## config.mk

```make
export PLATFORM = ihp-sg13g2
export DESIGN_NAME = morse_key_packer
export DESIGN_NICKNAME = d
export VERILOG_FILES = /design/src/rtl/morse_key_packer.sv
export SDC_FILE = /design/constraint.sdc
export NUM_CORES = 1
export LEC_CHECK = 0
export BUFFER_PORTS_ARGS = -buffer_cell sg13g2_buf_2
export CAP_MARGIN = 20
export CORE_MARGIN = 24
export CORE_UTILIZATION = 65
export DETAILED_ROUTE_END_ITERATION = 10
export MAX_ROUTING_LAYER = Metal4
export PLACE_DENSITY = 0.86
export SYNTH_ARGS = -nofsm -noshare
export SYNTH_HDL_FRONTEND = slang
export SYNTH_SLANG_ARGS = --single-unit
```

## constraint.sdc

```tcl
create_clock -name clk -period 2.2 [get_ports clk]
set_clock_uncertainty 0.05 [all_clocks]
set_input_delay 0.22 -clock clk [delete_from_list [all_inputs] [get_ports clk]]
set_output_delay 0.22 -clock clk [all_outputs]
set_load 0.02 [all_outputs]
```

## src/rtl/morse_key_packer.sv

```systemverilog
// morse_key_packer: times presses on a single key line, classifies each press
// as dot (01) or dash (10), and packs up to four symbols MSB-first into an
// 8-bit morse_array. One packed character plus a 1-cycle char_valid strobe is
// emitted after each inter-letter gap. More than four symbols emit 8'hFF with
// sym_overflow.
//
// Optional feature: define SYNC_DEBOUNCE_EN to insert a 2-flop synchroniser
// and a 3-sample majority filter on key_in (key_s lags key_in by 3 cycles).
//
// Ports:
//   clk          system clock
//   rst          synchronous active-low reset
//   key_in       key line, 1 = pressed
//   morse_array  packed character, held until the next character
//   char_valid   1-cycle strobe, morse_array updated this cycle
//   sym_overflow 1-cycle strobe alongside char_valid when >4 symbols seen
module morse_key_packer #(
  parameter int unsigned MIN_TICKS = 1,
  parameter int unsigned DOT_MAX   = 4,
  parameter int unsigned GAP_TICKS = 8,
  parameter int unsigned CNT_W     = 16
) (
  input  logic       clk,
  input  logic       rst,
  input  logic       key_in,
  output logic [7:0] morse_array,
  output logic       char_valid,
  output logic       sym_overflow
);

  localparam logic [CNT_W-1:0] MIN_C = CNT_W'(MIN_TICKS);
  localparam logic [CNT_W-1:0] DOT_C = CNT_W'(DOT_MAX);
  localparam logic [CNT_W-1:0] GAP_C = CNT_W'(GAP_TICKS);
  localparam logic [CNT_W-1:0] ONE_C = CNT_W'(1);

  typedef enum logic [1:0] {IDLE, PRESS, GAP, EMIT} state_t;

  logic key_s;

`ifdef SYNC_DEBOUNCE_EN
  logic       sync1_q;
  logic       sync2_q;
  logic [1:0] hist_q;

  // Synchroniser plus history of the synchronised key for the majority vote
  always_ff @(posedge clk) begin
    if (!rst) begin
      sync1_q <= 1'b0;
      sync2_q <= 1'b0;
      hist_q  <= 2'b00;
    end else begin
      sync1_q <= key_in;
      sync2_q <= sync1_q;
      hist_q  <= {hist_q[0], sync2_q};
    end
  end

  // Majority of the last three synchronised samples; a clean edge shows up 3 cycles late
  assign key_s = (sync2_q & hist_q[0]) | (sync2_q & hist_q[1]) | (hist_q[0] & hist_q[1]);
`else
  assign key_s = key_in;
`endif

  state_t           state_q, state_d;
  logic [CNT_W-1:0] press_cnt_q, press_cnt_d;
  logic [CNT_W-1:0] gap_cnt_q, gap_cnt_d;
  logic [7:0]       shift_q, shift_d;
  logic [2:0]       sym_cnt_q, sym_cnt_d;
  logic [7:0]       morse_d;
  logic             valid_d;
  logic             ovf_d;

  logic [CNT_W-1:0] press_inc;
  logic [CNT_W-1:0] gap_inc;
  logic             glitch;
  logic             gap_hit;

  assign press_inc = (press_cnt_q == '1) ? press_cnt_q : press_cnt_q + ONE_C;
  assign gap_inc   = (gap_cnt_q == '1) ? gap_cnt_q : gap_cnt_q + ONE_C;
  assign glitch    = (press_cnt_q < MIN_C);
  assign gap_hit   = (gap_inc >= GAP_C);

  // State register
  always_ff @(posedge clk) begin
    if (!rst) state_q <= IDLE;
    else      state_q <= state_d;
  end

  // Next-state logic
  always_comb begin
    state_d = state_q;
    case (state_q)
      IDLE:  if (key_s) state_d = PRESS;
      PRESS: begin
        if (!key_s) begin
          if (glitch) state_d = (sym_cnt_q != 3'd0) ? GAP : IDLE;
          else        state_d = GAP;
        end
      end
      GAP: begin
        if (key_s)        state_d = PRESS;
        // A gap that never collected a symbol returns to IDLE silently
        else if (gap_hit) state_d = (sym_cnt_q != 3'd0) ? EMIT : IDLE;
      end
      EMIT:    state_d = IDLE;
      default: state_d = IDLE;
    endcase
  end

  // Datapath and output next values
  always_comb begin
    press_cnt_d = press_cnt_q;
    gap_cnt_d   = gap_cnt_q;
    shift_d     = shift_q;
    sym_cnt_d   = sym_cnt_q;
    morse_d     = morse_array;
    valid_d     = 1'b0;
    ovf_d       = 1'b0;
    case (state_q)
      IDLE: begin
        gap_cnt_d = '0;
        if (key_s) press_cnt_d = ONE_C;
      end
      PRESS: begin
        if (key_s) begin
          press_cnt_d = press_inc;
        end else begin
          if (!glitch) begin
            shift_d   = {shift_q[5:0], (press_cnt_q <= DOT_C) ? 2'b01 : 2'b10};
            sym_cnt_d = (sym_cnt_q == 3'd7) ? sym_cnt_q : sym_cnt_q + 3'd1;
          end
          press_cnt_d = '0;
          gap_cnt_d   = ONE_C;
        end
      end
      GAP: begin
        if (key_s) begin
          press_cnt_d = ONE_C;
          gap_cnt_d   = '0;
        end else begin
          gap_cnt_d = gap_inc;
        end
      end
      EMIT: begin
        valid_d = 1'b1;
        if (sym_cnt_q > 3'd4) begin
          morse_d = 8'hFF;
          ovf_d   = 1'b1;
        end else begin
          morse_d = shift_q;
        end
        shift_d     = '0;
        sym_cnt_d   = '0;
        gap_cnt_d   = '0;
        press_cnt_d = '0;
      end
      default: ;
    endcase
  end

  // Datapath and output registers
  always_ff @(posedge clk) begin
    if (!rst) begin
      press_cnt_q  <= '0;
      gap_cnt_q    <= '0;
      shift_q      <= '0;
      sym_cnt_q    <= '0;
      morse_array  <= '0;
      char_valid   <= 1'b0;
      sym_overflow <= 1'b0;
    end else begin
      press_cnt_q  <= press_cnt_d;
      gap_cnt_q    <= gap_cnt_d;
      shift_q      <= shift_d;
      sym_cnt_q    <= sym_cnt_d;
      morse_array  <= morse_d;
      char_valid   <= valid_d;
      sym_overflow <= ovf_d;
    end
  end

endmodule
```

# Word-level counts from Yosys, hierarchy flattened
# Cells that the tools add are included.
# Widths: inputs -> output; s select.
# classes
addsub	3
n_lt_le_gt_ge	4
n_eq_ne	13
muxes	27
reduce_logical	10
# ops
operator	count
$mux 16	6
$pmux 16 s3	2
$add 16x1->16 const B	2
$eq 16x16->1 const B	2
$mux 8	3
$ge 16x4->1 const B	1
$le 16x3->1 const B	1
$lt 16x1->1 const B	1
$mux 2	8
$pmux 8 s2	1
$mux 3	3
$ne 2x2->1 const B	4
$pmux 2 s4	1
$ne 3x3->1 const B	2
$pmux 3 s2	1
$reduce_and 3->1	2
$eq 2x2->1 const B	2
$reduce_and 2->1	2
$reduce_and 4->1	1
$reduce_or 2->1	2
$add 3x1->3 const B	1
$eq 3x3->1 const B	1
$gt 3x3->1 const B	1
$reduce_bool 3->1	1
5 further kinds	6
# word_totals
regBits	55
in_bits	3
out_inout_bits	10
word_cells	65

# Logic depth before layout (Yosys ltp)
# Gate-level depths: netlist of the first run.
# logic_depth
ltp_word	6
depth_mapped	8
ltp_nobuf	5

# Worst setup path before layout of the first run
# Ideal clock, no wire load.
# synth_path
kind	register to register
from	register gap_cnt_q[3]
to	register gap_cnt_q[11]
setup_time_ps	126
t_arrival_ps	1081
required_time_ps	2024
path_slack_ps	943
stages_incl_launch_ff	7
n_path_buf	1
period_less_slack_ps	1257
path_cell_list	dfrbpq_1 -> nand4_1 -> or2_2 -> nor4_2 -> buf_8 -> o21ai_1 -> a21oi_1
# synth_via
elab_chain_cells	4
word_cells_on_any_way	5
classes_between	1 x add/sub; 1 x eq/ne; 3 x mux
# synth_lines
element	line_no	text
start, declared	66	logic [CNT_W-1:0] gap_cnt_q, gap_cnt_d;
start signal, assigned	173	gap_cnt_q <= gap_cnt_d;
$add 16x1->16 or $eq 16x16->1 (tied branches)	79	assign gap_inc = (gap_cnt_q == '1) ? gap_cnt_q : gap_cnt_q + ONE_C;
$mux 16 (*)	79	
$mux 16 (*)	137	if (key_s) begin
$pmux 16 s3 (*)	119	case (state_q)
# Mark *: on every way between the ends. The rest lies on a longest branch, timed or not.
# A chain may end at the register's enable or synchronous reset.

# Worst setup path in the final report of the first run
# layout_path
from	register state_q[0]
to	register press_cnt_q[12]
# layout_via
elab_chain_cells	4
word_cells_on_any_way	9
classes_between	5 x eq/ne; 1 x mux; 3 x reduce/logical
# layout_lines
element	line_no	text
start, declared	64	state_t state_q, state_d;
start signal, assigned	86	else state_q <= state_d;
$eq 2x2->1 or $logic_not 2->1 (tied branches)	119	
$reduce_or 2->1 (no line)	n/a	
$ne 2x1->1 (no line)	n/a	
$reduce_and 2->1 (no line)	n/a	
end signal, assigned	172	press_cnt_q <= press_cnt_d;
end, declared	65	logic [CNT_W-1:0] press_cnt_q, press_cnt_d;
# Parallel ways exist; a longest one is shown, timed or not.

==> results of run 1 <==
## state kept, by name, summed over array words and instances (netlist names)
register / flops
gap_cnt_q: 16
press_cnt_q: 16
sym_overflow: 1
char_valid: 1
state_q: 2
sym_cnt_q: 3
morse_array: 8
shift_q: 8
## worst max-delay path by stage
| stage | endpoint | start |
|---|---|---|
| 6_report | press_cnt_q[12] | state_q[0] |
| 5_1_grt | press_cnt_q[12] | state_q[0] |
| 4_1_cts | press_cnt_q[12] | state_q[0] |
| 3_5_place_dp | gap_cnt_q[15] | key_in |
| 3_3_place_gp | press_cnt_q[12] | key_in |
| 2_1_floorplan | gap_cnt_q[11] | gap_cnt_q[3] |
## metal layers
layer   vias up  global-route usage (%)  wire length, µm
Metal5        -                       -                0
Metal1     1411                       -                -
Metal2     1193                   18.20             5041
Metal3       96                   9.658             3746
Metal4        0                  0.3536              513
## cells by family (layout without fill, tap and decap cells)
kind of cell	after synthesis	in the layout	share of synthesized area (%)
DFF	55	55	48.96
and+or+nand+nor	151	151	25.29
muxes	1	1	0.3297
AOI/OAI and AO/OA	108	108	18.07
xor gates and xnor gates	6	6	1.583
buffers and inverters	44	62	5.638
other	1	55	0.1319
## tightest hold or removal path, cell delays in order
cell     delay, ps
buf_2           70
o21ai_1         80
a21oi_1         40
## cell usage in the layout (no fill, tap or decap), types with 4 or more instances in the layout
cell type / netlist / routed
dfrbpq_1: 55 / 55
nand2b_1: 4 / 4
tiehi: 1 / 55
o21ai_1: 50 / 50
nand2_1: 32 / 32
buf_4: 1 / 9
nand4_1: 8 / 8
nor2b_1: 8 / 8
nand3_1: 16 / 16
inv_1: 23 / 24
nor2_1: 25 / 25
nor4_1: 9 / 9
xnor2_1: 6 / 6
buf_2: 5 / 12
a21oi_1: 54 / 54
buf_1: 14 / 17
and3_1: 4 / 4
and2_1: 8 / 8
nor3_1: 21 / 21
## power groups by stage
stage / clock (mW) / combinational [mW] / sequential (mW)
after floorplan: 0 / 0.0504 / 1.38
after global placement: 0 / 0.0621 / 1.38
after detailed placement: 0 / 0.0632 / 1.38
after CTS: 0.362 / 0.0635 / 1.36
after global routing: 0.399 / 0.0745 / 1.36
final: 0.349 / 0.0660 / 1.36
## through the flow
stage / utilization [%] / std cells
floorplan: - / 420
global placement: 74.55 / 428
detailed placement: 74.55 / 428
CTS: 76.26 / 438
global route: 76.26 / 438
finish: 76.26 / 438
## layout make-up
cell class	count	area (µm²)
clock buffer	9	130.6
fill	347	1892
timing repair buffer	29	232.2
inverter	23	125.2
multi-input combinational	266	2491
tie	55	399.2
clock inverter	1	5.443
sequential	55	2694
## Yosys cell counts
cell	n
inv_1	23
and3_1	4
a21oi_2	1
buf_4	1
dfrbpq_1	55
nor4_2	3
nand3b_1	3
or2_1	3
a22oi_1	1
nor2b_1	8
nand2b_1	4
buf_2	5
or4_1	1
nand4_1	8
tiehi	1
nand3_1	16
nor2_1	25
and4_1	3
nor4_1	9
mux2_1	1
xnor2_1	6
a21oi_1	54
o21ai_1	50
buf_8	1
and2_1	8
a21o_1	2
nand2_1	32
nor3_1	21
or3_1	2
buf_1	14
or2_2	1
==> flow_summary.ini, run 1 <==
[clock_tree]
cts_sinks = 55
htree_num_levels = 3
hold_buffers = 0
cts_buffer_depth = 2
postCtsSetupBuffers = 0
clk_latency_ps = 240
clk_pin_slew_ps = 50
root_buffer = buf_4
post_cts_resized = 0
numCtsBuffers = 9
cts_tree = done

[critical_path]
cp_slowest_stage_delay_ps = 340
r2r_cells = 6
cp-end-kind = flop
start_kind = flop
cp.depth = 6
crit_arrival_ps = 1670
r2r-end = press_cnt_q[12]
cp_cell_sequence = buf_1 -> nand3b_1 -> nor4_2 -> nand2_1 -> a21oi_1 -> or2_1
crit_fanout = 8
path_delay_family = simple AND/OR/NAND/NOR gates
critPathKind = flop to flop
critical_path.slowest_cell = nand3b_1
cp.required_ps = 2270
crit_buf_inv = 1
reg2reg_slack_ps = 610
r2r_start = state_q[0]

[yosys]
synthTopCellsByArea = dfrbpq_1 49%, a21oi_1 8.9%, o21ai_1 8.2%
netlist_instances = 366
synth_area_um2 = 5503
synth_cell_types = 31
synth_area_per_cell_um2 = 15.04
synth-seq-area-share_pct = 48.96
yosys_register_bits = 55
synth.top_cell.area_share_pct = 48.96
synth_top_area_cell = dfrbpq_1
yosysWarnings = 1

[die]
die_w_um = 140.0
die-area_um2 = 19600
tap_cells = 0
start_util_pct = 69.04
rows = 23
pin_count = 13
die_h_um = 140.0
coreArea_um2 = 7971

[placed_design]
pre_cts_slack_ps = 608.7
gp_congestion = 0.6015
post_dp_cell_area_um2 = 5942
port_buffers = 12
hpwl_um = 7009

[worst_hold_path]
hold_start = key_in
whs_endpoint = press_cnt_q[0]
hp-class = input pin to flop
hold_depth = 3

[pwr]
p_leak_nw = 143.1
internal_power_mw = 1.524
sequentialPowerShare_pct = 76.6
power.switching_mw = 0.2514
total_power_mw = 1.775
powerDensity_nw_per_um2 = 292.1
p_comb_share_pct = 3.7
ir_drop_uv = 2678
sw_frac_of_total_pct = 14.16
pwr-share-clk_pct = 19.7

[grt]
grt_antenna_before_repair = 0
grt.total_usage_pct = 9.427
grt_pass1_wl_um = 15510
grt_max_degree = 9
gr-total-overflow = 0
grt_pass1_vias = 2629

[detailed_routing]
wl_per_cell_um = 21.24
ant_nets = 0
drt_iter0_markers = 282
drc = 0
via_per_inst = 6.164
vias = 2700
drt_pass1_iterations = 4
drt_wl_total_um = 9302

[run_status]
status = finished, final reports clean

[sta]
layout_setup_ws_ps = 608.3
period_share_pct = 72.35
finalSetupViolCount = 0
fanout_violations = 0
relSlewSlack_pct = 84.57
drv_slew = 0
fin_crit_ps = 1592
finalHoldViolations = 0
timing.fmax_mhz = 628.3
tightestPinTransition_ps = 386.8
timing.hold.ws_ps = 155.2
grt_setup_unrepaired = no
finalSetupTns_ps = 0

[layout]
nNetsFinal = 442
stdcell_area_um2 = 6078
layout-drive-gt1-share_pct = 5.936
area_growth_pct = 10.45
n_antenna_cell = 0

[job]
maxCapViolations = 0
Power figures use the tool's default switching activity.
==> run 2: changes to the inputs <==
- CORE_UTILIZATION: 65 -> 55
- PLACE_DENSITY: 0.86 -> 0.78
- clock period: 2.2 -> 1.34 ns (I/O delays scaled with it)
==> run 2 against run 1 <==
Largest power group unchanged; sequential power increased by 64%; via count increased by 3.4%; worst hold slack got worse by 65 ps; worst setup slack got worse by 540 ps; clock power increased by 67%; largest cell class unchanged.
==> flow_summary.ini, run 2 (same netlist as run 1, synthesis figures left out) <==
[grt]
grt_max_degree = 9
grt_pass1_wl_um = 15940
grt_pass1_vias = 2741
gr-total-overflow = 0
grt_antenna_before_repair = 0
grt.total_usage_pct = 8.559

[layout]
layout_common_cells = 55 x tiehi, 54 x a21oi_1, 50 x o21ai_1, 47 x dfrbpq_1, 41 x buf_1
final_common_cell = tiehi
area_growth_pct = 15.50
multi_input_area_um2 = 2520
reg.largest.list = gap_cnt_q x16, press_cnt_q x16
n_antenna_cell = 0
layout-drive-gt1-share_pct = 9.402
layoutNonFillerInstCount = 468
fill_cells = 481
register_area_um2 = 2709
nNetsFinal = 472

[clock_tree]
clk_latency_ps = 220
clk_pin_slew_ps = 50
htree_num_levels = 3
hold_buffers = 0
cts_sinks = 55
numCtsBuffers = 9
cts_buffer_depth = 2
cts_tree = done
root_buffer = buf_4

[placed_design]
hpwl_um = 7337
gp_congestion = 0.5729
dp_cells = 450
port_buffers = 12
pre_cts_slack_ps = -25.89

[sta]
fin_crit_ps = 1271
fanout_violations = 0
layout_setup_ws_ps = 69.25
grt_setup_unrepaired = yes
tightestPinTransition_ps = 296.9
drv_slew = 0
timing.fmax_mhz = 786.9
finalHoldViolations = 0
finalSetupViolCount = 0
period_share_pct = 94.83
relSlewSlack_pct = 88.16

[pwr]
ir_drop_uv = 3717
p_leak_nw = 215.0
powerDensity_nw_per_um2 = 461.1

[detailed_routing]
drt_wl_total_um = 9605
drc = 0
drt_iter0_markers = 206
topRoutingLayerUsed = Metal4
drt_pass1_iterations = 4
ant_nets = 0
routed-wl-metal3_um = 3884
metal4_wirelength_um = 597
via_per_inst = 5.964
wl_per_cell_um = 20.52
wl_metal2_um = 5123
vias = 2791

[die]
rows = 25
start_util_pct = 58.33
coreArea_um2 = 9435
die_h_um = 148.0
die-area_um2 = 21910
tap_cells = 0
die_w_um = 148.0
pin_count = 13

[critical_path]
cp_cell_sequence = nor3_1 -> nand4_1 -> buf_1 -> buf_1 -> buf_1 -> buf_1 -> buf_1 -> a21oi_1 -> a21oi_1
cp_slowest_stage_delay_ps = 230
crit_fanout = 5
critical_path.slowest_cell = dfrbpq_1
path_delay_family = simple AND/OR/NAND/NOR gates
cp-end-kind = flop
critPathKind = flop to flop
crit_arrival_ps = 1330
cp.required_ps = 1400
start_kind = flop
cp_common_cell = buf_1
crit_buf_inv = 5

[run_status]
status = finished, final reports clean

[job]
maxCapViolations = 0

[worst_hold_path]
hp-class = input pin to flop
## run 2: timing repair
| action | CTS | global route |
|---|---|---|
| gates resized for setup | 1 | 16 |
| endpoints found under the setup margin | 7 | 23 |
| pin swaps | 1 | 6 |
| endpoints found under the hold margin | 0 | 0 |
| setup buffers | 4 | 4 |
## run 2: worst register-to-register path, stage by stage, from the launching register on
cell and delay (ps):
dfrbpq_1 230, nor3_1 170, nand4_1 210, buf_1 110, buf_1 60, buf_1 60, buf_1 70, buf_1 70
a21oi_1 70, a21oi_1 70
## run 2: worst paths after layout
path,slack [ps],from,cells past startpoint,end
max,70,press_cnt_q[13],9,state_q[1]
min,90,rst,3,morse_array[0]
max reg2reg,70,press_cnt_q[13],9,state_q[1]
min reg2reg,250,shift_q[7],2,shift_q[7]
## run 2: per-layer routing
| layer | up-vias | GRT usage [%] |
|---|---|---|
| Metal4 | 0 | 0.3149 |
| Metal1 | 1481 | - |
| Metal3 | 96 | 9.132 |
| Metal5 | - | - |
| Metal2 | 1214 | 16.06 |
## run 2: area by class of cell
type,instances,share of cell area [%]
Clock buffer,9,2.055
Clock inverter,1,0.08564
Inverter,23,1.970
Multi-Input combinational cell,266,39.65
Sequential cell,55,42.62
Tie cell,55,6.280
Timing Repair Buffer,59,7.337
## run 2: power breakdown
group	internal (mW)	total (mW)	switching (mW)
Sequential	2.22	2.23	0.00498
Clock	0.250	0.583	0.332
Combinational	0.0329	0.118	0.0855
Total	2.51	2.93	0.423
## run 2: through the flow
step | TNS, ps | util [%] | cell area, µm² | power [mW] | hold WS [ps]
after floorplan | 0 | - | 5895 | 2.344 | 216.0
after global placement | -13.88 | 64.71 | 6105 | 2.373 | 232.4
after detailed placement | -61.41 | 64.71 | 6105 | 2.374 | 240.8
after CTS | 0 | 66.58 | 6281 | 2.954 | 78.12
after global routing | -186.9 | 67.37 | 6356 | 3.031 | 71.04
final | 0 | 67.37 | 6356 | 2.931 | 90.68
==> run 3: changes to the inputs <==
- CORE_MARGIN: 24 -> default
- CTS_CLUSTER_DIAMETER: default -> 30
- MAX_ROUTING_LAYER: Metal4 -> default
==> run 3 against run 2 <==
Sequential cell count unchanged; worst setup slack gained 16 ps; sequential power about the same; worst hold slack worse by 11 ps; register-to-register slack better by 20 ps; non-clock buffer count up 6; power hardly changed; count of clock-buffer cells in the layout is the same; combinational power is 4% higher; via count is 2.0% higher; critical path depth is 1 lower; final cell count rose by 1.3%; critical endpoint is now press_cnt_q[10]; largest cell class unchanged; largest power group unchanged.
==> flow_summary.ini, run 3 (same netlist as run 1, synthesis figures left out) <==
[run_status]
status = finished, final reports clean

[die]
pin_count = 13
die_w_um = 135.0
die_h_um = 135.0
die-area_um2 = 18230
rows = 26
start_util_pct = 56.35
coreArea_um2 = 9765
tap_cells = 0

[layout]
nNetsFinal = 478
fill_cells = 508
final_common_cell = tiehi
layout_common_cells = 55 x tiehi, 54 x a21oi_1, 51 x dfrbpq_1, 50 x o21ai_1, 43 x buf_1
stdcell_area_um2 = 6396
n_antenna_cell = 0
reg.largest.list = gap_cnt_q x16, press_cnt_q x16
area_growth_pct = 16.22
layoutNonFillerInstCount = 474
layout-drive-gt1-share_pct = 9.283

[grt]
grt_pass1_wl_um = 15630
grt.total_usage_pct = 7.520
grt_pass1_vias = 2695
grt_max_degree = 9
gr-total-overflow = 0
grt_antenna_before_repair = 0

[sta]
finalHoldViolations = 0
timing.hold.ws_ps = 79.25
grt_setup_unrepaired = yes
tightestPinTransition_ps = 259.0
finalSetupViolCount = 0
relSlewSlack_pct = 89.67
fin_crit_ps = 1255
period_share_pct = 93.65
drv_slew = 0
fanout_violations = 0
timing.fmax_mhz = 796.9

[placed_design]
post_dp_cell_area_um2 = 6151
dp_cells = 455
port_buffers = 12
gp_congestion = 0.4355
hpwl_um = 7352

[detailed_routing]
drt_pass1_iterations = 4
ant_nets = 0
wl_per_cell_um = 20.32
vias = 2848
drt_wl_total_um = 9632
drt_iter0_markers = 209
drc = 0
via_per_inst = 6.008

[clock_tree]
cts_tree = done
hold_buffers = 0
root_buffer = buf_4
clk_pin_slew_ps = 50
cts_sinks = 55
numCtsBuffers = 9
cts_buffer_depth = 2
clk_latency_ps = 240
htree_num_levels = 3

[critical_path]
crit_arrival_ps = 1320
cp-end-kind = flop
cp.required_ps = 1410
crit_fanout = 6
critPathKind = flop to flop
r2r_cells = 8
start_kind = flop

[job]
maxCapViolations = 0

[pwr]
total_power_mw = 2.931
p_leak_nw = 232.9
ir_drop_uv = 3654
powerDensity_nw_per_um2 = 458.3

[worst_hold_path]
hold_depth = 3
hp-class = input pin to flop
-- run 3: changes by cell type in the layout (fill, tap and decap cells not counted), sizes merged --
cell and delta:
buf +6
-- run 3: layer usage --
layer | wire, µm | track usage [%] | vias to the layer above | part of all wire, %
Metal5 | 0 | 0 | - | 0
Metal4 | 547 | 0.1038 | 0 | 5.7
Metal3 | 3681 | 10.41 | 99 | 38
Metal2 | 5404 | 20.84 | 1264 | 56
Metal1 | - | - | 1485 | -
-- run 3: stage by stage --
| stage | TNS (ps) | utilization (%) | setup slack [ps] |
|---|---|---|---|
| after floorplan | 0 | - | 82.94 |
| after global placement | 0 | 62.99 | 15.70 |
| after detailed placement | 0 | 62.99 | 16.23 |
| after CTS | 0 | 64.42 | 52.76 |
| after global routing | -80.65 | 65.50 | -19.55 |
| final | 0 | 65.50 | 85.13 |
-- run 3: final cells by class --
cell class | instances | area, µm² | share of cell area, %
Clock inverter | 1 | 5.443 | 0.08511
Multi-Input combinational cell | 266 | 2517 | 39.35
Inverter | 23 | 125.2 | 1.957
Timing Repair Buffer | 65 | 517.1 | 8.085
Tie cell | 55 | 399.2 | 6.241
Clock buffer | 9 | 130.6 | 2.043
Sequential cell | 55 | 2702 | 42.24
-- run 3: final timing paths --
check	from	end	slack [ps]
max	state_q[1]	press_cnt_q[10]	90
min	rst	press_cnt_q[13]	80
min reg2reg	shift_q[7]	morse_array[7]	250
max reg2reg	state_q[1]	press_cnt_q[10]	90
-- run 3: worst max-delay path, cell delays in order (launching register included) --
cell and delay [ps]:
dfrbpq_1 180, nand3b_1 160, buf_2 130, buf_1 80, nor4_2 130, buf_1 170, nor4_1 80, xnor2_1 100
nor2_1 60
-- run 3: what timing repair did --
| item | in CTS | in global routing |
|---|---|---|
| hold endpoints to repair | 0 | 0 |
| setup buffers | 0 | 9 |
| gates resized for setup | 1 | 12 |
| setup endpoints to repair | 1 | 25 |
| pin swaps | 0 | 4 |
-- run 3: where the power goes --
group / switching, mW / internal, mW
combinational: 0.0878 / 0.0350
sequential: 0.00488 / 2.22
clock: 0.329 / 0.250
